File: src/rtl/mem_stage_ctrl_if.sv
// Data-memory bus between the MEM-stage controller (master) and data memory (slave).
interface mem_stage_ctrl_if;
  logic        dmem_req;
  logic        dmem_we;
  logic [31:0] dmem_addr;
  logic [31:0] dmem_wdata;
  logic [31:0] dmem_rdata;
  logic        dmem_ready;

  modport master (
    output dmem_req, dmem_we, dmem_addr, dmem_wdata,
    input  dmem_rdata, dmem_ready
  );

  modport slave (
    input  dmem_req, dmem_we, dmem_addr, dmem_wdata,
    output dmem_rdata, dmem_ready
  );
endinterface

File: src/rtl/mem_stage_ctrl.sv
// MEM-stage controller: wait-stated load/store with timeout, branch resolution
// with flush/redirect, and the registered write-back payload toward MEM/WB.
module mem_stage_ctrl #(
  parameter int unsigned TIMEOUT  = 16,
  parameter logic [31:0] ERR_DATA = 32'hDEADBEEF
) (
  input  logic        clk,
  input  logic        rst_n,
  input  logic [31:0] PC_in,
  input  logic [31:0] PC_plus_X_in,
  input  logic [31:0] ALU_result_in,
  input  logic        zero_in,
  input  logic [31:0] read_data2_in,
  input  logic [4:0]  rd_in,
  input  logic        branch_in,
  input  logic        jump_in,
  input  logic        memRead_in,
  input  logic        memWrite_in,
  input  logic        memToReg_in,
  input  logic        regWrite_in,
  input  logic        prediction_in,
  mem_stage_ctrl_if.master dmem,
  output logic        stall,
  output logic        flush,
  output logic [31:0] redirect_pc,
  output logic [31:0] wb_result,
  output logic [4:0]  wb_rd,
  output logic        wb_regWrite,
  output logic        mem_err
);

  typedef enum logic {IDLE, ACCESS} state_t;

  localparam logic [7:0] TO = 8'(TIMEOUT);

  state_t      state_q, state_d;
  logic [7:0]  cnt_q, cnt_d;
  logic        flush_q, flush_d;
  logic [31:0] redirect_pc_q, redirect_pc_d;
  logic [31:0] wb_result_q, wb_result_d;
  logic [4:0]  wb_rd_q, wb_rd_d;
  logic        wb_regWrite_q, wb_regWrite_d;
  logic        mem_err_q, mem_err_d;

  logic        mem_op, misalign, req, stall_c, complete, err;
  logic        taken, mispredict;
  logic [31:0] pc_plus4;

  always_comb begin
    state_d       = state_q;
    cnt_d         = cnt_q;
    req           = 1'b0;
    stall_c       = 1'b0;
    complete      = 1'b0;
    err           = 1'b0;
    mem_op        = memRead_in | memWrite_in;
    misalign      = ALU_result_in[1:0] != 2'b00;
    pc_plus4      = PC_in + 32'd4;
    taken         = jump_in | (branch_in & zero_in);
    mispredict    = (branch_in | jump_in) & (taken != prediction_in);

    unique case (state_q)
      IDLE: begin
        if (mem_op && !misalign) begin
          req = 1'b1;
          if (dmem.dmem_ready) begin
            complete = 1'b1;
          end else begin
            stall_c = 1'b1;
            state_d = ACCESS;
            cnt_d   = 8'd1;
          end
        end else begin
          complete = 1'b1;
          err      = mem_op;
        end
      end
      ACCESS: begin
        // Ready wins over the timeout in the final allowed cycle.
        req = 1'b1;
        if (dmem.dmem_ready) begin
          complete = 1'b1;
          state_d  = IDLE;
          cnt_d    = '0;
        end else if (cnt_q == TO) begin
          complete = 1'b1;
          err      = 1'b1;
          state_d  = IDLE;
          cnt_d    = '0;
        end else begin
          stall_c = 1'b1;
          cnt_d   = cnt_q + 8'd1;
        end
      end
      default: begin
        state_d = IDLE;
        cnt_d   = '0;
      end
    endcase

    wb_result_d   = wb_result_q;
    wb_rd_d       = wb_rd_q;
    wb_regWrite_d = 1'b0;
    redirect_pc_d = redirect_pc_q;
    flush_d       = 1'b0;
    mem_err_d     = 1'b0;

    if (complete) begin
      wb_rd_d       = rd_in;
      wb_regWrite_d = regWrite_in & ~err;
      mem_err_d     = err;
      if (err && memRead_in)
        wb_result_d = ERR_DATA;
      else if (memToReg_in)
        wb_result_d = dmem.dmem_rdata;
      else if (jump_in)
        wb_result_d = pc_plus4;
      else
        wb_result_d = ALU_result_in;
      if (mispredict) begin
        flush_d       = 1'b1;
        redirect_pc_d = taken ? PC_plus_X_in : pc_plus4;
      end
    end
  end

  // Gated with rst_n so a request in flight is withdrawn the instant reset asserts.
  assign dmem.dmem_req   = req & rst_n;
  assign dmem.dmem_we    = req & rst_n & memWrite_in;
  assign dmem.dmem_addr  = ALU_result_in;
  assign dmem.dmem_wdata = read_data2_in;
  assign stall           = stall_c & rst_n;

  always_ff @(posedge clk or negedge rst_n) begin
    if (!rst_n) begin
      state_q       <= IDLE;
      cnt_q         <= '0;
      flush_q       <= 1'b0;
      redirect_pc_q <= '0;
      wb_result_q   <= '0;
      wb_rd_q       <= '0;
      wb_regWrite_q <= 1'b0;
      mem_err_q     <= 1'b0;
    end else begin
      state_q       <= state_d;
      cnt_q         <= cnt_d;
      flush_q       <= flush_d;
      redirect_pc_q <= redirect_pc_d;
      wb_result_q   <= wb_result_d;
      wb_rd_q       <= wb_rd_d;
      wb_regWrite_q <= wb_regWrite_d;
      mem_err_q     <= mem_err_d;
    end
  end

  assign flush       = flush_q;
  assign redirect_pc = redirect_pc_q;
  assign wb_result   = wb_result_q;
  assign wb_rd       = wb_rd_q;
  assign wb_regWrite = wb_regWrite_q;
  assign mem_err     = mem_err_q;

endmodule
File: src/flat_wrapper.sv
// flat-port wrapper written by rule: the top's interface ports become plain ports
module mem_stage_ctrl_flat 
#(
  parameter int unsigned TIMEOUT  = 16,
  parameter logic [31:0] ERR_DATA = 32'hDEADBEEF
)
  (clk, rst_n, PC_in, PC_plus_X_in, ALU_result_in, zero_in, read_data2_in, rd_in, branch_in, jump_in, memRead_in, memWrite_in, memToReg_in, regWrite_in, prediction_in, stall, flush, redirect_pc, wb_result, wb_rd, wb_regWrite, mem_err, dmem_dmem_req, dmem_dmem_we, dmem_dmem_addr, dmem_dmem_wdata, dmem_dmem_rdata, dmem_dmem_ready);
  mem_stage_ctrl_if dmem_i ();
  input  logic clk;
  input  logic rst_n;
  input  logic [31:0] PC_in;
  input  logic [31:0] PC_plus_X_in;
  input  logic [31:0] ALU_result_in;
  input  logic zero_in;
  input  logic [31:0] read_data2_in;
  input  logic [4:0] rd_in;
  input  logic branch_in;
  input  logic jump_in;
  input  logic memRead_in;
  input  logic memWrite_in;
  input  logic memToReg_in;
  input  logic regWrite_in;
  input  logic prediction_in;
  output logic stall;
  output logic flush;
  output logic [31:0] redirect_pc;
  output logic [31:0] wb_result;
  output logic [4:0] wb_rd;
  output logic wb_regWrite;
  output logic mem_err;
  output wire logic [$bits(dmem_i.dmem_req)-1:0] dmem_dmem_req;
  output wire logic [$bits(dmem_i.dmem_we)-1:0] dmem_dmem_we;
  output wire logic [$bits(dmem_i.dmem_addr)-1:0] dmem_dmem_addr;
  output wire logic [$bits(dmem_i.dmem_wdata)-1:0] dmem_dmem_wdata;
  input wire logic [$bits(dmem_i.dmem_rdata)-1:0] dmem_dmem_rdata;
  input wire logic [$bits(dmem_i.dmem_ready)-1:0] dmem_dmem_ready;
  assign dmem_dmem_req = dmem_i.dmem_req;
  assign dmem_dmem_we = dmem_i.dmem_we;
  assign dmem_dmem_addr = dmem_i.dmem_addr;
  assign dmem_dmem_wdata = dmem_i.dmem_wdata;
  assign dmem_i.dmem_rdata = dmem_dmem_rdata;
  assign dmem_i.dmem_ready = dmem_dmem_ready;
  mem_stage_ctrl #(.TIMEOUT(TIMEOUT), .ERR_DATA(ERR_DATA)) u_core (.clk(clk), .rst_n(rst_n), .PC_in(PC_in), .PC_plus_X_in(PC_plus_X_in), .ALU_result_in(ALU_result_in), .zero_in(zero_in), .read_data2_in(read_data2_in), .rd_in(rd_in), .branch_in(branch_in), .jump_in(jump_in), .memRead_in(memRead_in), .memWrite_in(memWrite_in), .memToReg_in(memToReg_in), .regWrite_in(regWrite_in), .prediction_in(prediction_in), .dmem(dmem_i), .stall(stall), .flush(flush), .redirect_pc(redirect_pc), .wb_result(wb_result), .wb_rd(wb_rd), .wb_regWrite(wb_regWrite), .mem_err(mem_err));
endmodule
File: config.mk
export PLATFORM = asap7
export DESIGN_NAME = mem_stage_ctrl_flat
export DESIGN_NICKNAME = d
export VERILOG_FILES = /design/src/rtl/mem_stage_ctrl_if.sv /design/src/rtl/mem_stage_ctrl.sv /design/src/flat_wrapper.sv
export SDC_FILE = /design/constraint.sdc
export NUM_CORES = 1
export LEC_CHECK = 0
export ABC_CLOCK_PERIOD_IN_PS = 660
export BUFFER_PORTS_ARGS = -buffer_cell BUFx2_ASAP7_75t_R
export CAP_MARGIN = 20
export CELL_PAD_IN_SITES_DETAIL_PLACEMENT = 0
export CELL_PAD_IN_SITES_GLOBAL_PLACEMENT = 1
export CORE_MARGIN = 1.5
export CORE_UTILIZATION = 36
export CORNER = WC
export DETAILED_ROUTE_END_ITERATION = 7
export PLACE_DENSITY = 0.89
export REMOVE_ABC_BUFFERS = 1
export SLEW_MARGIN = 30
export SYNTH_ARGS = -nofsm -noshare
export SYNTH_HDL_FRONTEND = slang
export SYNTH_SLANG_ARGS = --single-unit
File: constraint.sdc
# times in ps, capacitances in fF
create_clock -name clk -period 660 [get_ports clk]
set_input_delay 132 -clock clk [delete_from_list [all_inputs] [get_ports clk]]
set_output_delay 132 -clock clk [all_outputs]
set_load 10 [all_outputs]
Yosys cells after proc, flatten, opt, wreduce, memory -nomap -nowiden
Cells that the tools add are included.
- $add $sub $neg: 2
- equality and inequality tests: 4
- mux-type cells: 28
- bitwise operators: 11
- reductions and logical operators: 6
- operator list (kind ; number):
    $mux W32 ; 4
    $add A32 B3 Y32 const B ; 1
    $mux W8 ; 4
    $pmux W8 S2 ; 1
    $mux W1 ; 15
    $add A8 B1 Y8 const B ; 1
    $eq A8 B5 Y1 const B ; 1
    $pmux W1 S2 ; 4
    $and A1 B1 Y1 ; 6
    $reduce_and A2 Y1 ; 2
    $or A1 B1 Y1 ; 3
    $logic_and A1 B1 Y1 ; 2
    $ne A2 B1 Y1 const B ; 1
    $ne A2 B2 Y1 const B ; 1
    $not A1 Y1 ; 2
    $reduce_bool A2 Y1 ; 1
    $logic_not A1 Y1 ; 1
    $ne A1 B1 Y1 ; 1
- bits in registers: 81
- input port bits: 176
- output and inout bits: 139
- word-level logic and storage cells: 59

Depth between registers and ports, before layout
Gate-level depths: netlist of the first run.
- word-level depth: 8
- depth in mapped cells: 9
- gate-level depth less buffers: 7

Worst setup path before layout of the first run
Ideal clock, no wire load.
- path kind: flip-flop to output port
- start: register u_core.cnt_q[0]
- end: output port stall
- arrival: 390.4 ps
- required time: 528.0 ps
- setup slack: 137.6 ps
- stages on the path, launching flop included: 6
- path buffers: 1
- path through: DFFASRHQNx1 AND4x1 AND5x2 OAI21x1 BUFx2 AND2x2
- word-level cells in the longest chain between the ends: 5
- RTL lines (element ; line ; source):
    start, declared ; mem_stage_ctrl.sv:37 ; logic [7:0] cnt_q, cnt_d;
    start signal, assigned ; mem_stage_ctrl.sv:146 ; cnt_q <= cnt_d;
    $eq A8 B5 Y1 ; mem_stage_ctrl.sv:85 ; end else if (cnt_q == TO) begin
    $mux W1 ; mem_stage_ctrl.sv:85 ;
    $mux W1 ; mem_stage_ctrl.sv:81 ; if (dmem.dmem_ready) begin
    $pmux W1 S2 ; mem_stage_ctrl.sv:62 ; unique case (state_q)
    $and A1 B1 Y1 ; mem_stage_ctrl.sv:132 ; assign stall = stall_c & rst_n;
    end, declared ; flat_wrapper.sv:24 ; output logic stall;
No other way between the ends.

Worst setup path in the final report of the first run
Same ends and word-level chain as after synthesis.

==> results by group, run 1 <==
Die
  – Full die area: 330 um2
  – Initial Utilization: 36.9%
  – I/O pins: 315
  – Core footprint: 225 um2
  – Die W: 18.2 um
  – Row count: 55
  – Die height: 18.2 um

Synthesis
  – Ys Warns: 1
  – Avg Cell Area, Syn: 0.127 um2
  – Share of the synthesized area in the top cell type: 37.1%
  – Yosys top cell by area: DFFASRHQNx1
  – Simple-Gate Fraction of Synth Area: 16.9%
  – Mapped Area: 82.7 um2
  – Distinct cells, synth: 31
  – Combinational family with the most area after synthesis: compound AO/OA/AOI/OAI gates
  – #FFs+latches synth: 81
  – XOR/XNOR Fraction of Synth Area: 5.62%
  – Seq/Total Area, Yosys: 37.1%
  – Compound-Gate Fraction of Synth Area: 26.4%
  – Top cells by area, synth: DFFASRHQNx1 (37%), BUFx2 (8.1%), AO21x1 (7.3%), INVx1 (5.0%), NAND2x1 (4.9%)
  – Ys async rst share: 100%
  – Most frequent cell after synthesis: INVx1
  – Commonest cells in the netlist: INVx1 (95), BUFx2 (92), DFFASRHQNx1 (81)
  – Primary FF master, synth: DFFASRHQNx1
  – Adder-Cell Fraction of Synth Area: 0%
  – Post-Synthesis Cells: 654

Finish
  – Area Growth Syn to Fin: 25.1%
  – Post-Route Utilization: 46.1%
  – Antenna Cells: 0
  – Ratio of cells with drive above 1 in the final layout: 44.1%
  – # nets final: 1,087

Critical path
  – Slowest Stage Delay on Critical Path: 121 ps
  – Worst-path cell chain: AND4x1 > AND5x2 > OAI21x1 > AND2x2 > BUFx2
  – Critical Path End Type: output pin
  – Critical path peak fanout: 6
  – Required @ worst endpoint: 528 ps
  – Worst EP arrival: 473 ps
  – Bufs and invs on worst path: 1
  – Slowest CP cell: DFFASRHQNx1
  – CP top delay family: simple AND/OR/NAND/NOR gates
  – Critical path type: flop to output pin
  – CP Launch Type: flop

Timing
  – Setup TNS: 0 ps
  – Final Max Tran Viols: 0
  – RSZ-0062 raised after global routing: false
  – Slew of the pin with the lowest slew margin: 214 ps
  – Minimum clock period: 605 ps
  – Max_slew headroom: 33.3%
  – Period utilization: 91.7%
  – Peak Freq: 1650 MHz
  – Clock Skew: 6.98 ps
  – Final setup violation count: 0
  – Fin. Hold Viols: 0

Global routing
  – First-pass GRT wire length: 3870 um
  – Largest net degree at the start of global routing: 47
  – Gr ovfl total: 0
  – Vias in the first global route: 6,556
  – All-layer global routing usage: 9.79%

Routing
  – Drt wl/cell: 2.66 um
  – Via count: 7,019
  – Remaining DRCs: 0
  – WL M2: 918 um
  – Iteration-0 DRC Markers: 130
  – Drt pass-1 iters: 4
  – DR vias/cell: 6.84
  – Antenna viol nets, final: 0
  – M4 routed WL: 446 um
  – Total wire length: 2730 um
  – M3 WL: 1070 um

Power and ir drop
  – Peak supply drop: 1.31 mV
  – Combinational Power Share: 49.4%
  – Switch share: 46.3%
  – Pwr per Cell Area: 3920 nW/um2
  – NetSw: 0.000188 W
  – Clk network pwr share: 18.1%
  – Lkg Pwr: 955 nW
  – Share of power burned in registers: 32.5%
  – Pint: 0.000217 W

Place
  – Port bufs: 250
  – GPL Wtd Cong: 0.546
  – Final HPWL from detailed placement: 2190 um

Clocking
  – Worst-skew pair later-pin latency: 96 ps
  – Cts bufs inserted: 9
  – H-tree Lvls: 3
  – Clock sink total: 81
  – Clk root buf: BUFx4
  – TritonCTS clock tree: built
  – Clock slew at reported path FFs: 41 ps
  – Setup bufs post-CTS: 0
  – Hold_buf cts: 0
  – Bufs on Longest Clock Path: 2
  – Post-cts sizing count: 0

Run status
  – Outcome: finished, final reports clean

Worst hold path
  – Class of the tightest hold or removal check: input port to asynchronous set/reset pin

Run
  – Maxcap violations: 0
[through the flow]
step | total power, W | hold slack (ps) | instance area [um2] | setup WS (ps) | std cells
after global placement | 0.000334 | 83.4 | 102 | 107 | 1008
after detailed placement | 0.000335 | 83.2 | 102 | 100 | 1008
after CTS | 0.000407 | 37.9 | 103 | 50.5 | 1024
after global routing | 0.000419 | 33.4 | 104 | 36.7 | 1026
after floorplan | 0.000270 | 79.8 | 78.9 | -248 | 636
final | 0.000406 | 39.3 | 104 | 54.6 | 1026
[registers in the layout, summed over array words and instances (netlist names)]
signal,cells
u_core.cnt_q,8
u_core.flush,1
u_core.mem_err,1
u_core.redirect_pc,32
u_core.state_q,1
u_core.wb_rd,5
u_core.wb_regWrite,1
u_core.wb_result,32
[placed cells by master (no fill, tap or decap), drive strengths merged, types with 2 or more instances in the layout]
cell,instances
AND2,20
AND3,17
AND4,16
AND5,9
AO21,69
AO22,5
AO222,3
AO32,13
AOI21,14
AOI211,8
AOI22,9
BUF,276
DFFASRHQN,81
INV,100
NAND2,46
NOR2,20
OA21,28
OA211,22
OAI21,24
OAI22,2
OR2,17
OR3,5
TIEHI,81
XNOR2,23
XOR2,6
[metal layers]
metal / GRT usage, % / vias up
M7: 0 / -
M5: 4.56 / 40
M1: - / 2565
M3: 16.3 / 540
M2: 19.7 / 3689
M6: 2.43 / 4
M4: 6.94 / 181
[power groups by stage]
| stage | clock network (W) | registers, W | logic, W |
|---|---|---|---|
| after global placement | 0 | 0.000134 | 0.000200 |
| final | 0.0000734 | 0.000132 | 0.000201 |
| after detailed placement | 0 | 0.000134 | 0.000201 |
| after floorplan | 0 | 0.000133 | 0.000137 |
| after CTS | 0.0000745 | 0.000132 | 0.000201 |
| after global routing | 0.0000781 | 0.000133 | 0.000208 |
[path summary, 6_finish.rpt]
path,startpoint,end,slack [ps],cells after the start
max reg2reg,u_core.cnt_q[0]$_DFFE_PN0P_,u_core.wb_result[18]$_DFFE_PN0P_,108,7
min,rst_n,u_core.wb_result[4]$_DFFE_PN0P_,39,1
max,u_core.cnt_q[0]$_DFFE_PN0P_,stall,55,5
min in group clk,PC_plus_X_in[21],u_core.redirect_pc[21]$_DFFE_PN0P_,64,3
min reg2reg,u_core.wb_result[28]$_DFFE_PN0P_,u_core.wb_result[28]$_DFFE_PN0P_,83,1
max in group asynchronous,rst_n,u_core.wb_result[21]$_DFFE_PN0P_,429,4
[area by class of cell]
cell class | instances | area, um2
Clock inverter | 4 | 0.292
Sequential cell | 81 | 30.7
Multi-Input combinational cell | 378 | 40.4
Inverter | 96 | 4.24
Clock buffer | 12 | 1.40
Tap cell | 110 | 3.21
Timing Repair Buffer | 264 | 19.7
Fill cell | 1223 | 121
Tie cell | 81 | 3.54
[cells by family (layout without fill, tap and decap cells)]
group | Yosys count | count (layout)
other cells | 1 | 81
buf+inv | 194 | 376
compound gates | 198 | 198
xor+xnor | 29 | 29
simple gates | 151 | 151
flops | 81 | 81
Note: power is estimated with default switching activity, not from simulation.
==> inputs of run 2 (changes only) <==
--- a/config.mk
+++ b/config.mk
@@ -7,13 +7,14 @@
 export LEC_CHECK = 0
 export ABC_CLOCK_PERIOD_IN_PS = 660
 export BUFFER_PORTS_ARGS = -buffer_cell BUFx2_ASAP7_75t_R
-export CAP_MARGIN = 20
 export CELL_PAD_IN_SITES_DETAIL_PLACEMENT = 0
 export CELL_PAD_IN_SITES_GLOBAL_PLACEMENT = 1
 export CORE_MARGIN = 1.5
 export CORE_UTILIZATION = 36
 export CORNER = WC
 export DETAILED_ROUTE_END_ITERATION = 7
+export GPL_ROUTABILITY_DRIVEN = 1
+export GPL_TIMING_DRIVEN = 0
 export PLACE_DENSITY = 0.89
 export REMOVE_ABC_BUFFERS = 1
 export SLEW_MARGIN = 30
==> results by group, run 2 (synthesized netlist as in run 1, its figures left out) <==
Critical path
  – Slowest Stage Delay on Critical Path: 114 ps (was 121 ps)
  – CP Launch Type: flop (unchanged)
  – Critical path peak fanout: 8 (was 6)
  – Worst-path cell chain: INVx1 > AND5x2 > OAI21x1 > BUFx3 > BUFx6f > BUFx4f > AND2x2 > BUFx6f (was AND4x1 > AND5x2 > OAI21x1 > AND2x2 > BUFx2)
  – Required @ worst endpoint: 528 ps (about the same)
  – R2R Path End: u_core.redirect_pc[22]$_DFFE_PN0P_ (was u_core.wb_result[18]$_DFFE_PN0P_)
  – Slowest CP cell: DFFASRHQNx1 (unchanged)
  – R2r worst-path depth: 11 (was 7)
  – Most numerous cell on the critical path: BUFx6f
  – Critical path type: flop to output pin (unchanged)
  – Worst EP arrival: 509 ps (was 473 ps)
  – Critical Path End Type: output pin (unchanged)
  – R2r setup slk: 24 ps (was 108 ps)
  – Worst reg2reg startpoint: u_core.cnt_q[4]$_DFFE_PN0P_ (was u_core.cnt_q[0]$_DFFE_PN0P_)

Finish
  – Ratio of cells with drive above 1 in the final layout: 45.4% (was 44.1%)
  – Final Cell Area: 107 um2 (was 104 um2)
  – Post-Route Utilization: 47.6% (was 46.1%)
  – Area Growth Syn to Fin: 29.1% (was 25.1%)
  – Most frequent cells in the layout: BUFx2 (255), INVx1 (94), DFFASRHQNx1 (81), TIEHIx1 (81), AO21x1 (68) (was BUFx2 (254), INVx1 (94), DFFASRHQNx1 (81), TIEHIx1 (81), AO21x1 (68))
  – # nets final: 1,108 (was 1,087)
  – Antenna Cells: 0 (unchanged)
  – Most common cell after layout, fill and taps aside: BUFx2 (unchanged)

Timing
  – Minimum clock period: 641 ps (was 605 ps)
  – Slew of the pin with the lowest slew margin: 204 ps (was 214 ps)
  – Final Max Tran Viols: 0 (unchanged)
  – Final setup violation count: 0 (unchanged)
  – Period utilization: 97.1% (was 91.7%)
  – Peak Freq: 1560 MHz (was 1650 MHz)
  – Clock Skew: 7.90 ps (was 6.98 ps)
  – Fin. Hold Viols: 0 (unchanged)
  – Max_slew headroom: 36.1% (was 33.3%)
  – RSZ-0062 raised after global routing: false (unchanged)
  – Setup ws final: 19.3 ps (was 54.6 ps)

Global routing
  – GRT M4 Usage: 6.85% (was 6.94%)
  – Gr ovfl total: 0 (unchanged)
  – Vias in the first global route: 6,600 (was 6,556)
  – First-pass GRT wire length: 3780 um (was 3870 um)
  – Largest net degree at the start of global routing: 39 (was 47)
  – Global-route M3 utilization: 15.9% (was 16.3%)
  – M2 Use GR: 18.9% (was 19.7%)
  – All-layer global routing usage: 9.41% (was 9.79%)
  – Layer with the highest usage: M2 (unchanged)

Run
  – Maxcap violations: 0 (unchanged)

Power and ir drop
  – Pwr per Cell Area: 3860 nW/um2 (was 3920 nW/um2)
  – Lkg Pwr: 1030 nW (was 955 nW)
  – Share of power burned in registers: 31.4% (was 32.5%)
  – Peak supply drop: 1.25 mV (was 1.31 mV)
  – Pint: 0.000223 W (was 0.000217 W)
  – Final total power: 0.000413 W (was 0.000406 W)
  – Combinational Power Share: 50.5% (was 49.4%)
  – Clk network pwr share: 18.0% (was 18.1%)
  – Switch share: 45.6% (was 46.3%)
  – NetSw: 0.000188 W (about the same)

Die
  – Full die area: 330 um2 (unchanged)
  – Row count: 55 (unchanged)
  – Die height: 18.2 um (unchanged)
  – I/O pins: 315 (unchanged)
  – Core footprint: 225 um2 (unchanged)
  – Die W: 18.2 um (unchanged)
  – Initial Utilization: 36.9% (unchanged)

Place
  – Pre-CTS setup slack: -23.6 ps (was 100 ps)
  – GPL Wtd Cong: 0.539 (was 0.546)
  – Port bufs: 250 (unchanged)
  – Final HPWL from detailed placement: 2170 um (was 2190 um)
  – Area post-placement: 105 um2 (was 102 um2)

Routing
  – Remaining DRCs: 0 (unchanged)
  – WL M2: 885 um (was 918 um)
  – Drt wl/cell: 2.52 um (was 2.66 um)
  – Antenna viol nets, final: 0 (unchanged)
  – Total wire length: 2640 um (was 2730 um)
  – M3 WL: 1040 um (was 1070 um)
  – M4 routed WL: 431 um (was 446 um)
  – Via count: 7,066 (was 7,019)
  – DR vias/cell: 6.75 (was 6.84)
  – Iteration-0 DRC Markers: 117 (was 130)
  – Drt pass-1 iters: 4 (unchanged)

Clocking
  – Clock sink total: 81 (unchanged)
  – Hold_buf cts: 0 (unchanged)
  – Clock slew at reported path FFs: 41 ps (about the same)
  – Worst-skew pair later-pin latency: 95 ps (was 96 ps)
  – Bufs on Longest Clock Path: 2 (unchanged)
  – Cts bufs inserted: 9 (unchanged)
  – TritonCTS clock tree: built (unchanged)
  – Clk root buf: BUFx4 (unchanged)
  – H-tree Lvls: 3 (unchanged)

Worst hold path
  – Class of the tightest hold or removal check: input port to asynchronous set/reset pin (unchanged)

Run status
  – Outcome: finished, final reports clean (unchanged)
run 2: power by group through the flow:
stage	Clock, W	Sequential (W)	Combinational [W]
6_report	0.0000745	0.000130	0.000209
2_1_floorplan	0	0.000133	0.000137
4_1_cts	0.0000762	0.000130	0.000210
3_3_place_gp	0	0.000134	0.000201
3_5_place_dp	0	0.000134	0.000205
5_1_grt	0.0000791	0.000131	0.000216
run 2: final cells by class:
cell class / instances / area [um2]
Fill cell: 1271 / 118
Clock inverter: 3 / 0.262
Clock buffer: 13 / 1.47
Tie cell: 81 / 3.54
Tap cell: 110 / 3.21
Sequential cell: 81 / 30.7
Timing Repair Buffer: 285 / 22.9
Inverter: 96 / 4.30
Multi-Input combinational cell: 378 / 40.4
run 2: worst max path at each step:
| stage | slack (ps) | cells past startpoint | from | to |
|---|---|---|---|---|
| global route | 0.2 | 8 | u_core.cnt_q[4]$_DFFE_PN0P_ | stall |
| floorplan | -248 | 7 | u_core.cnt_q[2]$_DFFE_PN0P_ | u_core.redirect_pc[10]$_DFFE_PN0P_ |
| detailed placement | -24 | 10 | u_core.cnt_q[0]$_DFFE_PN0P_ | u_core.redirect_pc[22]$_DFFE_PN0P_ |
| CTS | 2 | 11 | u_core.cnt_q[2]$_DFFE_PN0P_ | u_core.redirect_pc[22]$_DFFE_PN0P_ |
| global placement | -518 | 7 | u_core.cnt_q[2]$_DFFE_PN0P_ | u_core.redirect_pc[22]$_DFFE_PN0P_ |
| finish | 19 | 8 | u_core.cnt_q[4]$_DFFE_PN0P_ | stall |
run 2: worst max-delay path: cells and delay by family, from the launching register on:
kind,cells,cell delay (ps)
buffers and inverters,5,167
AOI/OAI and AO/OA,1,21
DFF,1,114
and+or+nand+nor,2,107
run 2: timing repair:
item	CTS	global route
setup endpoints to repair	19	16
resized for setup	2	4
pin swaps	1	2
setup buffers	7	0
gates cloned	0	0
run 2: through the flow:
stage / setup TNS [ps] / std cells / hold WS, ps
after floorplan: -6347 / 636 / 79.8
after global placement: -17765 / 996 / 83.0
after detailed placement: -273 / 1024 / 83.1
after CTS: 0 / 1047 / 16.4
after global routing: 0 / 1047 / 11.4
final: 0 / 1047 / 20.7
run 2: layer usage:
layer,share of wire (%),vias up
M1,-,2607
M2,34,3709
M3,40,526
M4,16,182
M5,7.9,38
M6,2.5,4
M7,0,-
